--- config.mk ---
export PLATFORM = ihp-sg13g2
export DESIGN_NAME = video_pixel_shifter
export DESIGN_NICKNAME = d
export VERILOG_FILES = /design/src/rtl/video_pkg.sv /design/src/rtl/video_fetch_slot.sv /design/src/rtl/video_pixel_shifter.sv
export SDC_FILE = /design/constraint.sdc
export NUM_CORES = 1
export LEC_CHECK = 0
export ABC_AREA = 1
export BUFFER_PORTS_ARGS = -buffer_cell sg13g2_buf_2
export CAP_MARGIN = 40
export CORE_UTILIZATION = 39
export DETAILED_ROUTE_END_ITERATION = 8
export MAX_ROUTING_LAYER = Metal4
export PLACE_DENSITY = 0.55
export SLEW_MARGIN = 10
export SYNTH_ARGS = -nofsm -noshare
export SYNTH_HDL_FRONTEND = slang
export SYNTH_SLANG_ARGS = --single-unit
--- constraint.sdc ---
create_clock -name pixel_clk_i -period 0.98 [get_ports pixel_clk_i]
set_input_delay 0.049 -clock pixel_clk_i [delete_from_list [all_inputs] [get_ports pixel_clk_i]]
set_output_delay 0.049 -clock pixel_clk_i [all_outputs]
set_load 0.05 [all_outputs]
--- src/rtl/video_pkg.sv ---
// Shared constants for the character video path.
// Used by video_gen and video_pixel_shifter.
package video_pkg;

  localparam int PIXELS_PER_CHAR  = 8;
  localparam int REVERSE_BIT      = 7;
  localparam int ACTIVE_DELAY_DEF = 8;

  typedef struct packed {
    logic       code_rev;
    logic [7:0] pattern;
    logic       code_valid;
    logic       pattern_valid;
  } fetch_slot_t;

endpackage

--- src/rtl/video_fetch_slot.sv ---
// Single-slot holding buffer for one character fetch.
// Decouples bus fetch timing from the shift-out boundary.
module video_fetch_slot
  import video_pkg::*;
(
  input  logic       pixel_clk_i,
  input  logic       reset_i,
  input  logic [7:0] bus_data,
  input  logic       ram_load,
  input  logic       rom_load,
  input  logic       consume,
  output logic       code_rev,
  output logic [7:0] pattern,
  output logic       pattern_valid
);

  fetch_slot_t slot_q;

  logic rom_take;

  // The ROM byte belongs to the pending code; once that code is
  // consumed (or displaced by a new RAM fetch) the byte is dropped.
  assign rom_take = rom_load
                  & slot_q.code_valid
                  & ~consume
                  & ~ram_load;

  // Capture code/pattern; consume first, then a new code refills.
  always_ff @(posedge pixel_clk_i) begin
    if (reset_i) begin
      slot_q <= '0;
    end else begin
      if (consume) begin
        slot_q.code_valid    <= 1'b0;
        slot_q.pattern_valid <= 1'b0;
      end
      if (ram_load) begin
        slot_q.code_rev      <= bus_data[REVERSE_BIT];
        slot_q.code_valid    <= 1'b1;
        slot_q.pattern_valid <= 1'b0;
      end else if (rom_take) begin
        slot_q.pattern       <= bus_data;
        slot_q.pattern_valid <= 1'b1;
      end
    end
  end

  assign code_rev      = slot_q.code_rev;
  assign pattern       = slot_q.pattern;
  assign pattern_valid = slot_q.pattern_valid;

endmodule

--- src/rtl/video_pixel_shifter.sv ---
// Glyph row serializer with reverse video and active blanking.
// Flags character boundaries reached without a completed fetch.
module video_pixel_shifter
  import video_pkg::*;
#(
  parameter int PIXELS_PER_CHAR = video_pkg::PIXELS_PER_CHAR,
  parameter int ACTIVE_DELAY    = video_pkg::ACTIVE_DELAY_DEF
) (
  input  logic       pixel_clk_i,
  input  logic       reset_i,
  input  logic [7:0] bus_data_i,
  input  logic       ram_load_i,
  input  logic       rom_load_i,
  input  logic       char_start_i,
  input  logic       h_active_i,
  input  logic       v_active_i,
  input  logic       reverse_en_i,
  output logic       video_o,
  output logic       late_fetch_o,
  input  logic       late_clear_i
);

  localparam int W   = PIXELS_PER_CHAR;
  localparam int PXW = (W > 1) ? $clog2(W) : 1;

  logic [PXW-1:0]          px;
  logic [W-1:0]            shift_q;
  logic                    rev_q;
  logic [ACTIVE_DELAY-1:0] active_pipe;

  logic       code_rev;
  logic [7:0] pattern;
  logic       pattern_valid;
  logic       load_evt;
  logic       consume;
  logic       active_in;
  logic       cell_active;

  assign active_in = h_active_i & v_active_i;

  assign load_evt = char_start_i
                  | (px == PXW'(W - 1));

  assign consume = load_evt & pattern_valid;

  // cell_active is the active bit that gates the cell's first pixel.
  generate
    if (ACTIVE_DELAY > 1) begin : g_deep
      assign cell_active = active_pipe[ACTIVE_DELAY-2];
    end else begin : g_shallow
      assign cell_active = active_in;
    end
  endgenerate

  video_fetch_slot u_slot (
    .pixel_clk_i   (pixel_clk_i),
    .reset_i       (reset_i),
    .bus_data      (bus_data_i),
    .ram_load      (ram_load_i),
    .rom_load      (rom_load_i),
    .consume       (consume),
    .code_rev      (code_rev),
    .pattern       (pattern),
    .pattern_valid (pattern_valid)
  );

  // Pixel counter: restarts on char_start, otherwise free-runs.
  always_ff @(posedge pixel_clk_i) begin
    if (reset_i) begin
      px <= '0;
    end else if (char_start_i || px == PXW'(W - 1)) begin
      px <= '0;
    end else begin
      px <= px + PXW'(1);
    end
  end

  // Delay active so it lines up with the serialized pixel.
  always_ff @(posedge pixel_clk_i) begin
    if (reset_i) begin
      active_pipe <= '0;
    end else if (ACTIVE_DELAY > 1) begin
      active_pipe <= {active_pipe[ACTIVE_DELAY-2:0], active_in};
    end else begin
      active_pipe <= ACTIVE_DELAY'(active_in);
    end
  end

  // Shifter: reload at the cell boundary, else shift MSB-first.
  always_ff @(posedge pixel_clk_i) begin
    if (reset_i) begin
      shift_q <= '0;
      rev_q   <= 1'b0;
    end else if (load_evt && pattern_valid) begin
      shift_q <= W'(pattern);
      rev_q   <= code_rev & reverse_en_i;
    end else if (load_evt) begin
      shift_q <= '0;
      rev_q   <= 1'b0;
    end else begin
      shift_q <= {shift_q[W-2:0], 1'b0};
    end
  end

  // Sticky late flag; a new late condition beats a clear.
  always_ff @(posedge pixel_clk_i) begin
    if (reset_i) begin
      late_fetch_o <= 1'b0;
    end else if (load_evt && !pattern_valid && cell_active) begin
      late_fetch_o <= 1'b1;
    end else if (late_clear_i) begin
      late_fetch_o <= 1'b0;
    end
  end

  // Registered pixel; blanked pixels stay dark even when reversed.
  always_ff @(posedge pixel_clk_i) begin
    if (reset_i) begin
      video_o <= 1'b0;
    end else if (active_pipe[ACTIVE_DELAY-1]) begin
      video_o <= shift_q[W-1] ^ rev_q;
    end else begin
      video_o <= 1'b0;
    end
  end

endmodule

Word-level counts from Yosys, hierarchy flattened
Index checks and enable logic that the tools add are counted.
{"block": "word_totals", "elab_cells": 45, "inputBits": 17, "ff_bits": 33, "out_inout_bits": 2}
{"block": "op_classes", "n_eq_ne": 1, "bitwise": 11, "add_sub_neg": 1, "reduce_logical": 13, "muxes": 9}
{"operator": "8-bit 2-to-1 mux", "n": 2}
{"operator": "2-bit nonzero test", "n": 4}
{"operator": "1-bit bitwise AND", "n": 6}
{"operator": "1-bit 2-to-1 mux", "n": 6}
{"operator": "2-bit OR reduction", "n": 3}
{"operator": "3-bit by 1-bit adder with 3-bit output (second input constant)", "n": 1}
{"operator": "3-bit equality test (second input constant)", "n": 1}
{"operator": "1-bit logical AND", "n": 3}
{"operator": "1-bit NOT", "n": 3}
{"operator": "2-bit 2-to-1 mux", "n": 1}
{"operator": "2-bit AND reduction", "n": 1}
{"operator": "1-bit zero test", "n": 1}
{"operator": "1-bit logical OR", "n": 1}
{"operator": "1-bit OR", "n": 1}
{"operator": "1-bit XOR", "n": 1}

Longest topological paths before layout
Gate-level depths: netlist of the first run.
{"block": "depth", "depth_word": 7, "depth_mapped": 7, "ltp_nobuf": 6}

Cells and area by module
A second synthesis of the first run with hierarchy kept.
{"block": "unflattened", "cells_unflattened": 167, "area_unflattened_um2": 2772.4}
{"mod": "video_pixel_shifter", "cells_per_inst": 93, "area_per_inst_um2": 1738.2, "seq_area_each_um2": 1077.8, "instances": 1}
{"mod": "video_fetch_slot", "cells_per_inst": 74, "area_per_inst_um2": 1034.2, "seq_area_each_um2": 538.9, "instances": 1}

Worst setup path before layout of the first run
No wires, ideal clock.
{"block": "synth_timing", "path_kind": "reg2reg", "startpoint": "register px[0]", "endpoint": "register, netlist name u_slot.pattern[1]", "synth_period_minus_slack_ns": 0.761, "arrival_ns": 0.643, "path_stages_with_launch": 8, "setup_time_ns": 0.118, "n_path_buf": 1, "t_required_ns": 0.862, "setup_slack_ns": 0.219, "path_cell_list": "dfrbpq_1 -> nand3_1 -> nand2_2 -> nand2_2 -> nand3_1 -> buf_4 -> nand2b_1 -> nor2b_1"}
{"block": "synth_via", "elab_chain_len": 7}
{"element": "start, declared", "line_no": "video_pixel_shifter.sv:26", "source": "logic [PXW-1:0] px;"}
{"element": "start signal, assigned", "line_no": "video_pixel_shifter.sv:74", "source": "px <= px + PXW'(1);"}
{"element": "3-bit equality test", "line_no": "video_pixel_shifter.sv:42", "source": "| (px == PXW'(W - 1));"}
{"element": "1-bit OR", "line_no": "video_pixel_shifter.sv:42"}
{"element": "1-bit bitwise AND", "line_no": "video_pixel_shifter.sv:44", "source": "assign consume = load_evt & pattern_valid;"}
{"element": "1-bit NOT", "line_no": "video_fetch_slot.sv:25", "source": "& ~consume"}
{"element": "1-bit bitwise AND", "line_no": "video_fetch_slot.sv:25"}
{"element": "1-bit bitwise AND", "line_no": "video_fetch_slot.sv:26", "source": "& ~ram_load;"}
{"element": "2-bit AND reduction (no line)"}
No other way between the ends.
A chain may end at the register's enable or synchronous reset.

Worst setup path in the final report of the first run
{"block": "layout_timing", "startpoint": "register px[1]", "endpoint": "register, netlist name u_slot.pattern[4]"}
{"block": "layout_via", "elab_chain_len": 7}
{"element": "3-bit equality test", "line_no": "video_pixel_shifter.sv:42"}
{"element": "1-bit OR", "line_no": "video_pixel_shifter.sv:42"}
{"element": "1-bit bitwise AND", "line_no": "video_pixel_shifter.sv:44"}
{"element": "1-bit NOT", "line_no": "video_fetch_slot.sv:25"}
{"element": "1-bit bitwise AND", "line_no": "video_fetch_slot.sv:25"}
{"element": "1-bit bitwise AND", "line_no": "video_fetch_slot.sv:26"}
{"element": "2-bit AND reduction (no line)"}
No other way between the ends.

==> results.md, run 1 <==
- Clock Latency Late Sink: 220 ps
- Final period util: 90.4%
- Comb pwr share: 4.7%
- # Max-Cap Violations: 0
- Mean Syn Cell Area: 17.9 um2
- Tap cells: 0
- GP Congestion: 0.604
- CTS Sinks: 33
- Number of CTS-inserted buffers: 9
- DR WL/cell: 16.7 um
- Share of layout cells above drive strength 1: 16.4%
- Setup crit end kind: flop
- Register bit count reported by yosys: 33
- Die H: 116 um
- CTS max path bufs: 2
- Vias: 1028
- Achievable Freq: 1130 MHz
- Int Power: 0.00227 W
- Area contributors post-synth: dfrbpq_1 (64%), nor2b_1 (5.3%), nand2_1 (4.8%), nor2_1 (3.7%), inv_1 (3.4%)
- Hold Crit Class: in -> reg
- I/O Pins: 19
- Cell row count: 21
- Slew headroom: 93.2%
- Vias in the first global route: 1085
- Routed Antenna Nets: 0
- Initial antenna violation count: 0
- CTS tree: built
- Final hold vios: 0
- Worst R2R Path Depth: 8
- Routed length on Metal4: 53 um
- Wl on Metal2: 1910 um
- Count of yosys warnings during synthesis: 1
- Setup Skew: 2.95 ps
- Vias per std cell: 4.69
- Gr usage total: 5.89%
- Worst-Margin Slew: 170 ps
- WL final: 3660 um
- Synthesized cell area: 2550 um2
- Worst ir drop on vdd: 3850 uV
- Post-detail-place hpwl: 2750 um
- Leak pwr: 203 nW
- Part of the power in registers: 69.8%
- Setup CP Type: reg -> reg
- Synthesized instance count: 142
- Critical Path AT: 980 ps
- Peak fanout along the critical path: 7
- Switch share: 14.9%
- Fillers: 401
- CP Launch Type: flop
- H-tree levels: 3
- Area grow syn2layout: 26.5%
- Sequential-to-total area share from yosys stat: 63.5%
- Clock slew at reported path FFs: 40 ps
- Yosys top cell area share: 63.5%
- Hold path cells: 3
- Setup WS post-layout: 94.3 ps
- # setup viols final: 0
- RSZ-0062 raised after global routing: no
- Slew Limit Fails: 0
- P_sw: 0.000397 W
- Setup WS pre-CTS: 58.0 ps
- Total gr overflow: 0
- Residual DRC: 0
- Starting density of the core: 40.0%
- Status: complete, no violations
- Nets@finish: 231
- Largest net degree at the start of global routing: 9
- Library cells used by synthesis: 21
- Core Region: 6360 um2
- Clk pwr share: 25.5%
- Die Footprint: 13400 um2
- Iter 0 DRT Violations: 44
- Metal3 WL: 1700 um
- Port bufs: 18
- Final Critical Period: 886 ps
- Required time of the critical path: 1080 ps
- Width of the chip: 116 um
- PwrDens: 828 nW/um2
- Max-fanout violation count: 0
- Antenna diodes: 0
- TritonRoute pass-1 iters: 5
- First-pass GRT wire length: 6170 um
- CTS Root Cell: buf_4
- Yosys top cell by area: dfrbpq_1
- Highest routed layer: Metal4
- Setup tns final: 0 ps
sequential cells by signal, summed over array words and instances (netlist names):
signal / cells
active_pipe: 8
late_fetch_o: 1
px: 3
rev_q: 1
shift_q: 8
u_slot.code_rev: 1
u_slot.pattern: 8
u_slot.pattern_valid: 1
u_slot.slot_q: 1
video_o: 1
critical path: stages (launching register included):
cell and delay, ps:
dfrbpq_2 200, nand3_1 100, nand2_2 70, nand2_2 60, buf_4 100, buf_1 90
nand4_1 40, nand2_1 60, nor2b_1 50
kinds of logic after synthesis:
logic type,share of synthesized area (%)
DFF,63.5
AOI/OAI and AO/OA,5.48
other,0.285
and+or+nand+nor,23.9
buffers and inverters,6.84
synth_stat cells:
library cell and instances:
nand2_1 17, a22oi_1 7, nor2b_1 15, buf_2 2, nand4_1 8, nand3_1 3, nor3_1 1, tiehi 1
buf_1 2, buf_4 2, and3_1 1, o21ai_1 2, nand2_2 3, nand2b_1 8, nand3b_1 1, inv_8 1
inv_2 1, dfrbpq_1 33, inv_1 16, nor2_1 13, a21oi_1 5
power groups by stage:
stage,Combinational [W],Clock (W),Sequential [W]
after floorplan,0.0000762,0,0.00188
after global routing,0.000141,0.000754,0.00186
after global placement,0.000111,0,0.00188
after detailed placement,0.000111,0,0.00188
final,0.000124,0.000681,0.00186
after CTS,0.000121,0.000705,0.00186
metal layers:
layer	track usage (%)	up-vias
Metal2	10.7	421
Metal5	-	-
Metal1	-	597
Metal4	0	0
Metal3	6.68	10
layout make-up:
cell class | instances | area, um2 | share of cell area (%)
Inverter | 18 | 112 | 3.49
Timing Repair Buffer | 35 | 332 | 10.3
Clock buffer | 9 | 131 | 4.06
Sequential cell | 33 | 1620 | 50.3
Tie cell | 33 | 240 | 7.44
Clock inverter | 7 | 38.1 | 1.18
Multi-Input combinational cell | 84 | 748 | 23.2
worst paths after layout:
path | start | slack, ps | to
min | reverse_en_i | 20 | rev_q$_SDFFE_PP0P_
max reg2reg | px[1]$_SDFF_PP0_ | 90 | u_slot.pattern[4]$_SDFFE_PP0P_
min reg2reg | active_pipe[1]$_SDFF_PP0_ | 260 | active_pipe[2]$_SDFF_PP0_
max | px[1]$_SDFF_PP0_ | 90 | u_slot.pattern[4]$_SDFFE_PP0P_
through the flow:
| step | util, % | instance area (um2) | power [W] | cells | hold slack (ps) |
|---|---|---|---|---|---|
| 2_1_floorplan | - | 2780 | 0.00196 | 174 | 120 |
| 3_3_place_gp | 46.5 | 2960 | 0.00199 | 196 | 202 |
| 3_5_place_dp | 46.5 | 2960 | 0.00199 | 196 | 207 |
| 4_1_cts | 50.1 | 3190 | 0.00269 | 216 | 9.18 |
| 5_1_grt | 50.6 | 3220 | 0.00276 | 219 | 8.99 |
| 6_report | 50.6 | 3220 | 0.00267 | 219 | 17.1 |
what timing repair did:
item                                   4_1_cts  5_1_grt
hold buffers                                 4        0
resized for setup                            0        3
endpoints found under the hold margin        4        0
setup buffers                                0        3
setup endpoints to repair                    0        5
placed cells by master (no fill, tap or decap), drive strengths merged:
| cell | synthesis | final |
|---|---|---|
| nand2 | 20 | 20 |
| nor2 | 13 | 13 |
| a21oi | 5 | 5 |
| and3 | 1 | 1 |
| nand4 | 8 | 8 |
| nand3 | 3 | 3 |
| buf | 6 | 40 |
| o21ai | 2 | 2 |
| dfrbpq | 33 | 33 |
| nand2b | 8 | 8 |
| a22oi | 7 | 7 |
| nor3 | 1 | 1 |
| nand3b | 1 | 1 |
| inv | 18 | 25 |
| dlygate4sd3 | 0 | 4 |
| tiehi | 1 | 33 |
| nor2b | 15 | 15 |
Note: power is estimated with default switching activity, not from simulation.
==> inputs of run 2 (changes only) <==
CORE_ASPECT_RATIO = 0.75   (was not set)
==> run 2 against run 1 <==
Count of clock-buffer cells in the layout unchanged. Critical path type is now in -> reg. Largest power group unchanged. Via count grew 1.2%. Combinational power up 3%. Sequential cell count unchanged. Sequential share of layout area down 0.085 points. Power increased by 0.66%. Register-to-register slack about the same. Design area rose by 0.17%.
==> results.md, run 2 (synthesis results as in run 1) <==
- Vias: 1040 (was 1028)
- Worst-Margin Slew: 174 ps (was 170 ps)
- Routed Antenna Nets: 0 (unchanged)
- Initial antenna violation count: 0 (unchanged)
- Slowest stage cell, crit path: dlygate4sd3_1 (was dfrbpq_2)
- Clock slew at reported path FFs: 40 ps (about the same)
- I/O Pins: 19 (unchanged)
- Setup WS post-layout: 87.9 ps (was 94.3 ps)
- Starting density of the core: 40.4% (was 40.0%)
- Crit path depth: 7 (was 8)
- P_sw: 0.000412 W (was 0.000397 W)
- Int Power: 0.00227 W (about the same)
- WL final: 3860 um (was 3660 um)
- Area grow syn2layout: 26.7% (was 26.5%)
- Required time of the critical path: 1080 ps (about the same)
- Share of layout cells above drive strength 1: 16.6% (was 16.4%)
- CTS Sinks: 33 (unchanged)
- Width of the chip: 128 um (was 116 um)
- Final period util: 91.0% (was 90.4%)
- Setup WS pre-CTS: 92.4 ps (was 58.0 ps)
- Peak fanout along the critical path: 8 (was 7)
- Antenna diodes: 0 (unchanged)
- Max-fanout violation count: 0 (unchanged)
- Hold Crit Class: in -> reg (unchanged)
- Slew Limit Fails: 0 (unchanged)
- # setup viols final: 0 (unchanged)
- Largest net degree at the start of global routing: 9 (unchanged)
- Vias in the first global route: 1091 (was 1085)
- Commonest non-fill, non-tap cell in the layout: tiehi (unchanged)
- Fillers: 384 (was 401)
- Die H: 105 um (was 116 um)
- Port bufs: 18 (unchanged)
- TritonRoute pass-1 iters: 4 (was 5)
- Worst R2R Path Depth: 7 (was 8)
- Final Critical Period: 892 ps (was 886 ps)
- Cell area after layout: 3230 um2 (was 3220 um2)
- Vias per std cell: 4.79 (was 4.69)
- Number of CTS-inserted buffers: 9 (unchanged)
- Final hold vios: 0 (unchanged)
- Slowest stage delay, CP: 360 ps (was 200 ps)
- Hold path cells: 3 (unchanged)
- Leak pwr: 202 nW (was 203 nW)
- Status: complete, no violations (unchanged)
- Pwr Total: 0.00268 W (was 0.00267 W)
- GP Congestion: 0.567 (was 0.604)
- Clk pwr share: 25.9% (was 25.5%)
- Largest regs: active_pipe: 8 flops, shift_q: 8 flops, u_slot.pattern: 8 flops (unchanged)
- Part of the power in registers: 69.4% (was 69.8%)
- Achievable Freq: 1120 MHz (was 1130 MHz)
- Commonest cells after routing, fill and taps aside: tiehi (33), dfrbpq_1 (31), inv_1 (23) (unchanged)
- Setup crit end kind: flop (unchanged)
- Setup Skew: 4.59 ps (was 2.95 ps)
- Die Footprint: 13500 um2 (was 13400 um2)
- Critical path's top delay family: buffers and inverters (was simple AND/OR/NAND/NOR gates)
- Nets@finish: 229 (was 231)
- PwrDens: 832 nW/um2 (was 828 nW/um2)
- RSZ-0062 raised after global routing: no (unchanged)
- # Max-Cap Violations: 0 (unchanged)
- Core Region: 6300 um2 (was 6360 um2)
- Slew headroom: 93.1% (was 93.2%)
- Gr usage total: 6.40% (was 5.89%)
- First-pass GRT wire length: 6450 um (was 6170 um)
- Placement Cell Area: 2960 um2 (about the same)
- DR WL/cell: 17.8 um (was 16.7 um)
- CTS max path bufs: 2 (unchanged)
- Critical Path AT: 990 ps (was 980 ps)
- Comb pwr share: 4.8% (was 4.7%)
- H-tree levels: 3 (unchanged)
- Iter 0 DRT Violations: 59 (was 44)
- Worst ir drop on vdd: 5790 uV (was 3850 uV)
- Cell row count: 18 (was 21)
- Buf+Inv Stages, Crit Path: 4 (was 2)
- Setup CP Type: in -> reg (was reg -> reg)
- Setup tns final: 0 ps (unchanged)
- CTS Root Cell: buf_4 (unchanged)
- Post-detail-place hpwl: 2890 um (was 2750 um)
- Tap cells: 0 (unchanged)
- Total gr overflow: 0 (unchanged)
- CP cell instances: dlygate4sd3_1, buf_2, inv_1, nand3_1, buf_8, nand2b_1, nor2b_2 (was nand3_1, nand2_2, nand2_2, buf_4, buf_1, nand4_1, nand2_1, nor2b_1)
- CP Launch Point: ram_load_i (was px[1]$_SDFF_PP0_)
- HP Start: late_clear_i (was reverse_en_i)
- CTS tree: built (unchanged)
- Residual DRC: 0 (unchanged)
- RR Startpoint: px[0]$_SDFF_PP0_ (was px[1]$_SDFF_PP0_)
- CP Launch Type: primary input (was flop)
- Switch share: 15.3% (was 14.9%)
- Clock Latency Late Sink: 220 ps (about the same)
-- run 2: changes by cell type in the layout (fill, tap and decap cells not counted), sizes merged --
| cell | previous run | this run |
|---|---|---|
| dlygate4sd3 | 4 | 5 |
| buf | 40 | 37 |
-- run 2: final cells by class --
cell class                 count  area (um2)  area share [%]
clock buffer                   9         131            4.05
clock inverter                 7        38.1            1.18
inverter                      18         112            3.49
multi-input combinational     84         751            23.3
sequential                    33        1620            50.2
tie                           33         240            7.42
timing repair buffer          33         334            10.3
-- run 2: stage by stage --
stage / utilization (%) / cells / hold slack [ps]
finish: 51.2 / 217 / 40.0
global route: 51.2 / 217 / 30.7
CTS: 50.4 / 214 / 9.05
detailed placement: 47.0 / 195 / 201
global placement: 47.0 / 195 / 197
floorplan: - / 174 / 120
-- run 2: worst register-to-register path: stages, from the launching register on --
cell      delay [ps]
dfrbpq_2         200
nand3_1           50
nand2_2           70
nand2_2           50
nand3_1          130
buf_8            130
nand2b_1          40
nor2b_2          100
-- run 2: final timing paths --
path	end	slack, ps
max	u_slot.pattern[3]$_SDFFE_PP0P_	90
min reg2reg	active_pipe[5]$_SDFF_PP0_	260
max reg2reg	u_slot.pattern[3]$_SDFFE_PP0P_	90
min	late_fetch_o$_SDFFE_PP0P_	40
-- run 2: power by group through the flow --
stage / logic [W] / registers, W / clock network (W)
3_3_place_gp: 0.000112 / 0.00188 / 0
3_5_place_dp: 0.000113 / 0.00188 / 0
5_1_grt: 0.000146 / 0.00186 / 0.000784
2_1_floorplan: 0.0000762 / 0.00188 / 0
4_1_cts: 0.000120 / 0.00186 / 0.000716
6_report: 0.000128 / 0.00186 / 0.000694
-- run 2: layer usage --
layer	track usage (%)	routed length, um	share of wire, %	up-vias
Metal5	-	0	0	-
Metal4	0	65	1.7	0
Metal3	7.35	1630	42	16
Metal2	11.6	2170	56	432
Metal1	-	-	-	592
-- run 2: timing repair --
item | 4_1_cts | 5_1_grt
hold buffers | 3 | 2
endpoints found under the setup margin | 0 | 3
setup buffers | 0 | 1
resized for setup | 0 | 3
hold endpoints to repair | 2 | 2
==> inputs of run 3 (changes only) <==
GPL_ROUTABILITY_DRIVEN = 0   (was not set)
PLACE_DENSITY = 0.57   (was 0.55)
clock period = 0.8 ns   (was 0.98 ns; I/O delays follow)
==> run 3 against run 2 <==
The flow now finishes with violations (negative setup slack). Sequential cell count did not move. Clock skew up 3.2 ps. Hold slack worse by 24 ps. Wire length is 2.1% lower. Non-clock buffer count rose by 5. Design area is 1.1% higher. Worst setup slack lost 170 ps. Via count grew 0.96%. Global-route usage fell by 0.31 points. Largest cell class unchanged. Highest routed layer unchanged.
==> results.md, run 3 (synthesis results as in run 1) <==
- H-tree levels: 3 (unchanged)
- Routed length on Metal4: 102 um (was 65 um)
- Number of CTS-inserted buffers: 9 (unchanged)
- Port bufs: 18 (unchanged)
- WL final: 3780 um (was 3860 um)
- Wl on Metal2: 2020 um (was 2170 um)
- Clock slew at reported path FFs: 40 ps (about the same)
- Register Area: 1620 um2 (about the same)
- Footprint of the multi-input gates: 764 um2 (was 751 um2)
- Slew Limit Fails: 0 (unchanged)
- Critical Path AT: 990 ps (about the same)
- Antenna diodes: 0 (unchanged)
- TritonRoute pass-1 iters: 4 (unchanged)
- R2r setup slk: -80 ps (was 90 ps)
- Cell area after layout: 3260 um2 (was 3230 um2)
- Largest net degree at the start of global routing: 9 (unchanged)
- Status: finished, violations left (was complete, no violations)
- CTS tree: built (unchanged)
- Metal3 WL: 1660 um (was 1630 um)
- Slowest stage cell, crit path: dfrbpq_1 (was dlygate4sd3_1)
- Width of the chip: 128 um (unchanged)
- Total gr overflow: 0 (unchanged)
- Die Footprint: 13500 um2 (unchanged)
- Placement Cell Area: 3000 um2 (was 2960 um2)
- Non-filler cells, final: 222 (was 217)
- DR WL/cell: 17.0 um (was 17.8 um)
- Core Region: 6300 um2 (unchanged)
- Post-detail-place hpwl: 2910 um (was 2890 um)
- Routed Antenna Nets: 0 (unchanged)
- Nets@finish: 234 (was 229)
- Worst-Margin Slew: 173 ps (was 174 ps)
- Share of layout cells above drive strength 1: 18.9% (was 16.6%)
- Max-fanout violation count: 0 (unchanged)
- Area grow syn2layout: 28.1% (was 26.7%)
- Slowest stage delay, CP: 190 ps (was 360 ps)
- Hold endpoint: u_slot.code_rev$_SDFFE_PP0P_ (was late_fetch_o$_SDFFE_PP0P_)
- Commonest cells after routing, fill and taps aside: dfrbpq_1 (33), tiehi (33), inv_1 (21), buf_2 (21), nand2_1 (17) (was tiehi (33), dfrbpq_1 (31), inv_1 (23))
- Required time of the critical path: 910 ps (was 1080 ps)
- CTS Root Cell: buf_4 (unchanged)
- Final period util: 110%
- Final Critical Period: 881 ps
- PwrDens: 1000 nW/um2 (was 832 nW/um2)
- CP Launch Type: flop (was primary input)
- Largest regs: active_pipe: 8 flops, shift_q: 8 flops, u_slot.pattern: 8 flops (unchanged)
- Dpl cells: 201 (was 195)
- Hold Crit Class: in -> reg (unchanged)
- Clock Latency Late Sink: 220 ps (about the same)
- Setup crit end kind: flop (unchanged)
- Slew headroom: 93.1% (about the same)
- Vias per std cell: 4.73 (was 4.79)
- RR Startpoint: px[2]$_SDFF_PP0_ (was px[0]$_SDFF_PP0_)
- Achievable Freq: 1140 MHz
- Fillers: 385 (was 384)
- Worst r2r dst: u_slot.pattern[4]$_SDFFE_PP0P_ (was u_slot.pattern[3]$_SDFFE_PP0P_)
- Initial antenna violation count: 0 (unchanged)
- Setup WS post-layout: -80.8 ps (was 87.9 ps)
- CP cell instances: nand3_1, nand2_2, nand2_2, nand3_1, buf_4, nand2b_1, nor2b_1 (was dlygate4sd3_1, buf_2, inv_1, nand3_1, buf_8, nand2b_1, nor2b_2)
- Pwr Total: 0.00328 W (was 0.00268 W)
- HP Start: bus_data_i[7] (was late_clear_i)
- Peak fanout along the critical path: 8 (unchanged)
- Vias in the first global route: 1103 (was 1091)
- RSZ-0062 raised after global routing: yes (was no)
- Vias: 1050 (was 1040)
- Iter 0 DRT Violations: 55 (was 59)
- Worst ir drop on vdd: 4760 uV (was 5790 uV)
- Setup Skew: 7.78 ps (was 4.59 ps)
- Final hold vios: 0 (unchanged)
- Die H: 105 um (unchanged)
- Hold path cells: 3 (unchanged)
- Tap cells: 0 (unchanged)
- # setup viols final: 18 (was 0)
- CTS Sinks: 33 (unchanged)
- First-pass GRT wire length: 6300 um (was 6450 um)
- Leak pwr: 200 nW (was 202 nW)
- CTS max path bufs: 2 (unchanged)
- Worst hold slack: 15.5 ps (was 40.0 ps)
- # Max-Cap Violations: 0 (unchanged)
- Setup CP Type: reg -> reg (was in -> reg)
- Gr usage total: 6.09% (was 6.40%)
- I/O Pins: 19 (unchanged)
- Residual DRC: 0 (unchanged)
- Worst R2R Path Depth: 7 (unchanged)
- Failing checks: negative setup slack
- Cell row count: 18 (unchanged)
- Starting density of the core: 40.4% (unchanged)
## run 3: worst max-delay path, delay by kind of cell, from the launching register on
family,cells,cell delay (ps)
AND/OR/NAND/NOR,6,460
flip-flops,1,190
buffers and inverters,1,120
## run 3: stage by stage
step | utilization (%) | setup TNS (ps) | worst slack [ps]
2_1_floorplan | - | 0 | 39.2
3_3_place_gp | 47.6 | -238 | -30.3
3_5_place_dp | 47.6 | -335 | -52.5
4_1_cts | 51.6 | -405 | -59.3
5_1_grt | 51.7 | -2330 | -150
6_report | 51.7 | -832 | -80.8
## run 3: how the worst max path moves through the flow
stage                           from                              to  slack [ps]  cells after the start
floorplan           px[0]$_SDFF_PP0_  u_slot.pattern[1]$_SDFFE_PP0P_          40                      7
global placement    px[2]$_SDFF_PP0_  u_slot.pattern[4]$_SDFFE_PP0P_         -30                      7
detailed placement  px[1]$_SDFF_PP0_  u_slot.pattern[6]$_SDFFE_PP0P_         -50                      7
CTS                 px[1]$_SDFF_PP0_  u_slot.pattern[4]$_SDFFE_PP0P_         -60                      7
global route        px[2]$_SDFF_PP0_              rev_q$_SDFFE_PP0P_        -150                      7
finish              px[2]$_SDFF_PP0_  u_slot.pattern[4]$_SDFFE_PP0P_         -80                      7
## run 3: routing by layer
metal	track usage, %	up-vias	share of wire [%]
Metal5	-	-	0
Metal3	7.00	21	44
Metal2	11.0	430	53
Metal1	-	599	-
Metal4	0	0	2.7
## run 3: cell type report
class	count	area share [%]
inverters	18	3.56
clock inverters	7	1.17
tie cells	33	7.35
multi-input cells	84	23.4
clock buffers	9	4.01
repair buffers	38	10.9
flip-flops and latches	33	49.6
## run 3: power breakdown
part	total, W	switching, W	internal, W
clock	0.000838	0.000400	0.000438
combinational	0.000161	0.0000857	0.0000750
sequential	0.00228	0.00000895	0.00227
total	0.00328	0.000495	0.00278
## run 3: repair_timing
action / in CTS / in global routing
endpoints found under the setup margin: 17 / 23
setup buffers: 2 / 1
hold endpoints to repair: 2 / 0
hold buffers: 3 / 0
pin swaps: 0 / 3
resized for setup: 6 / 2
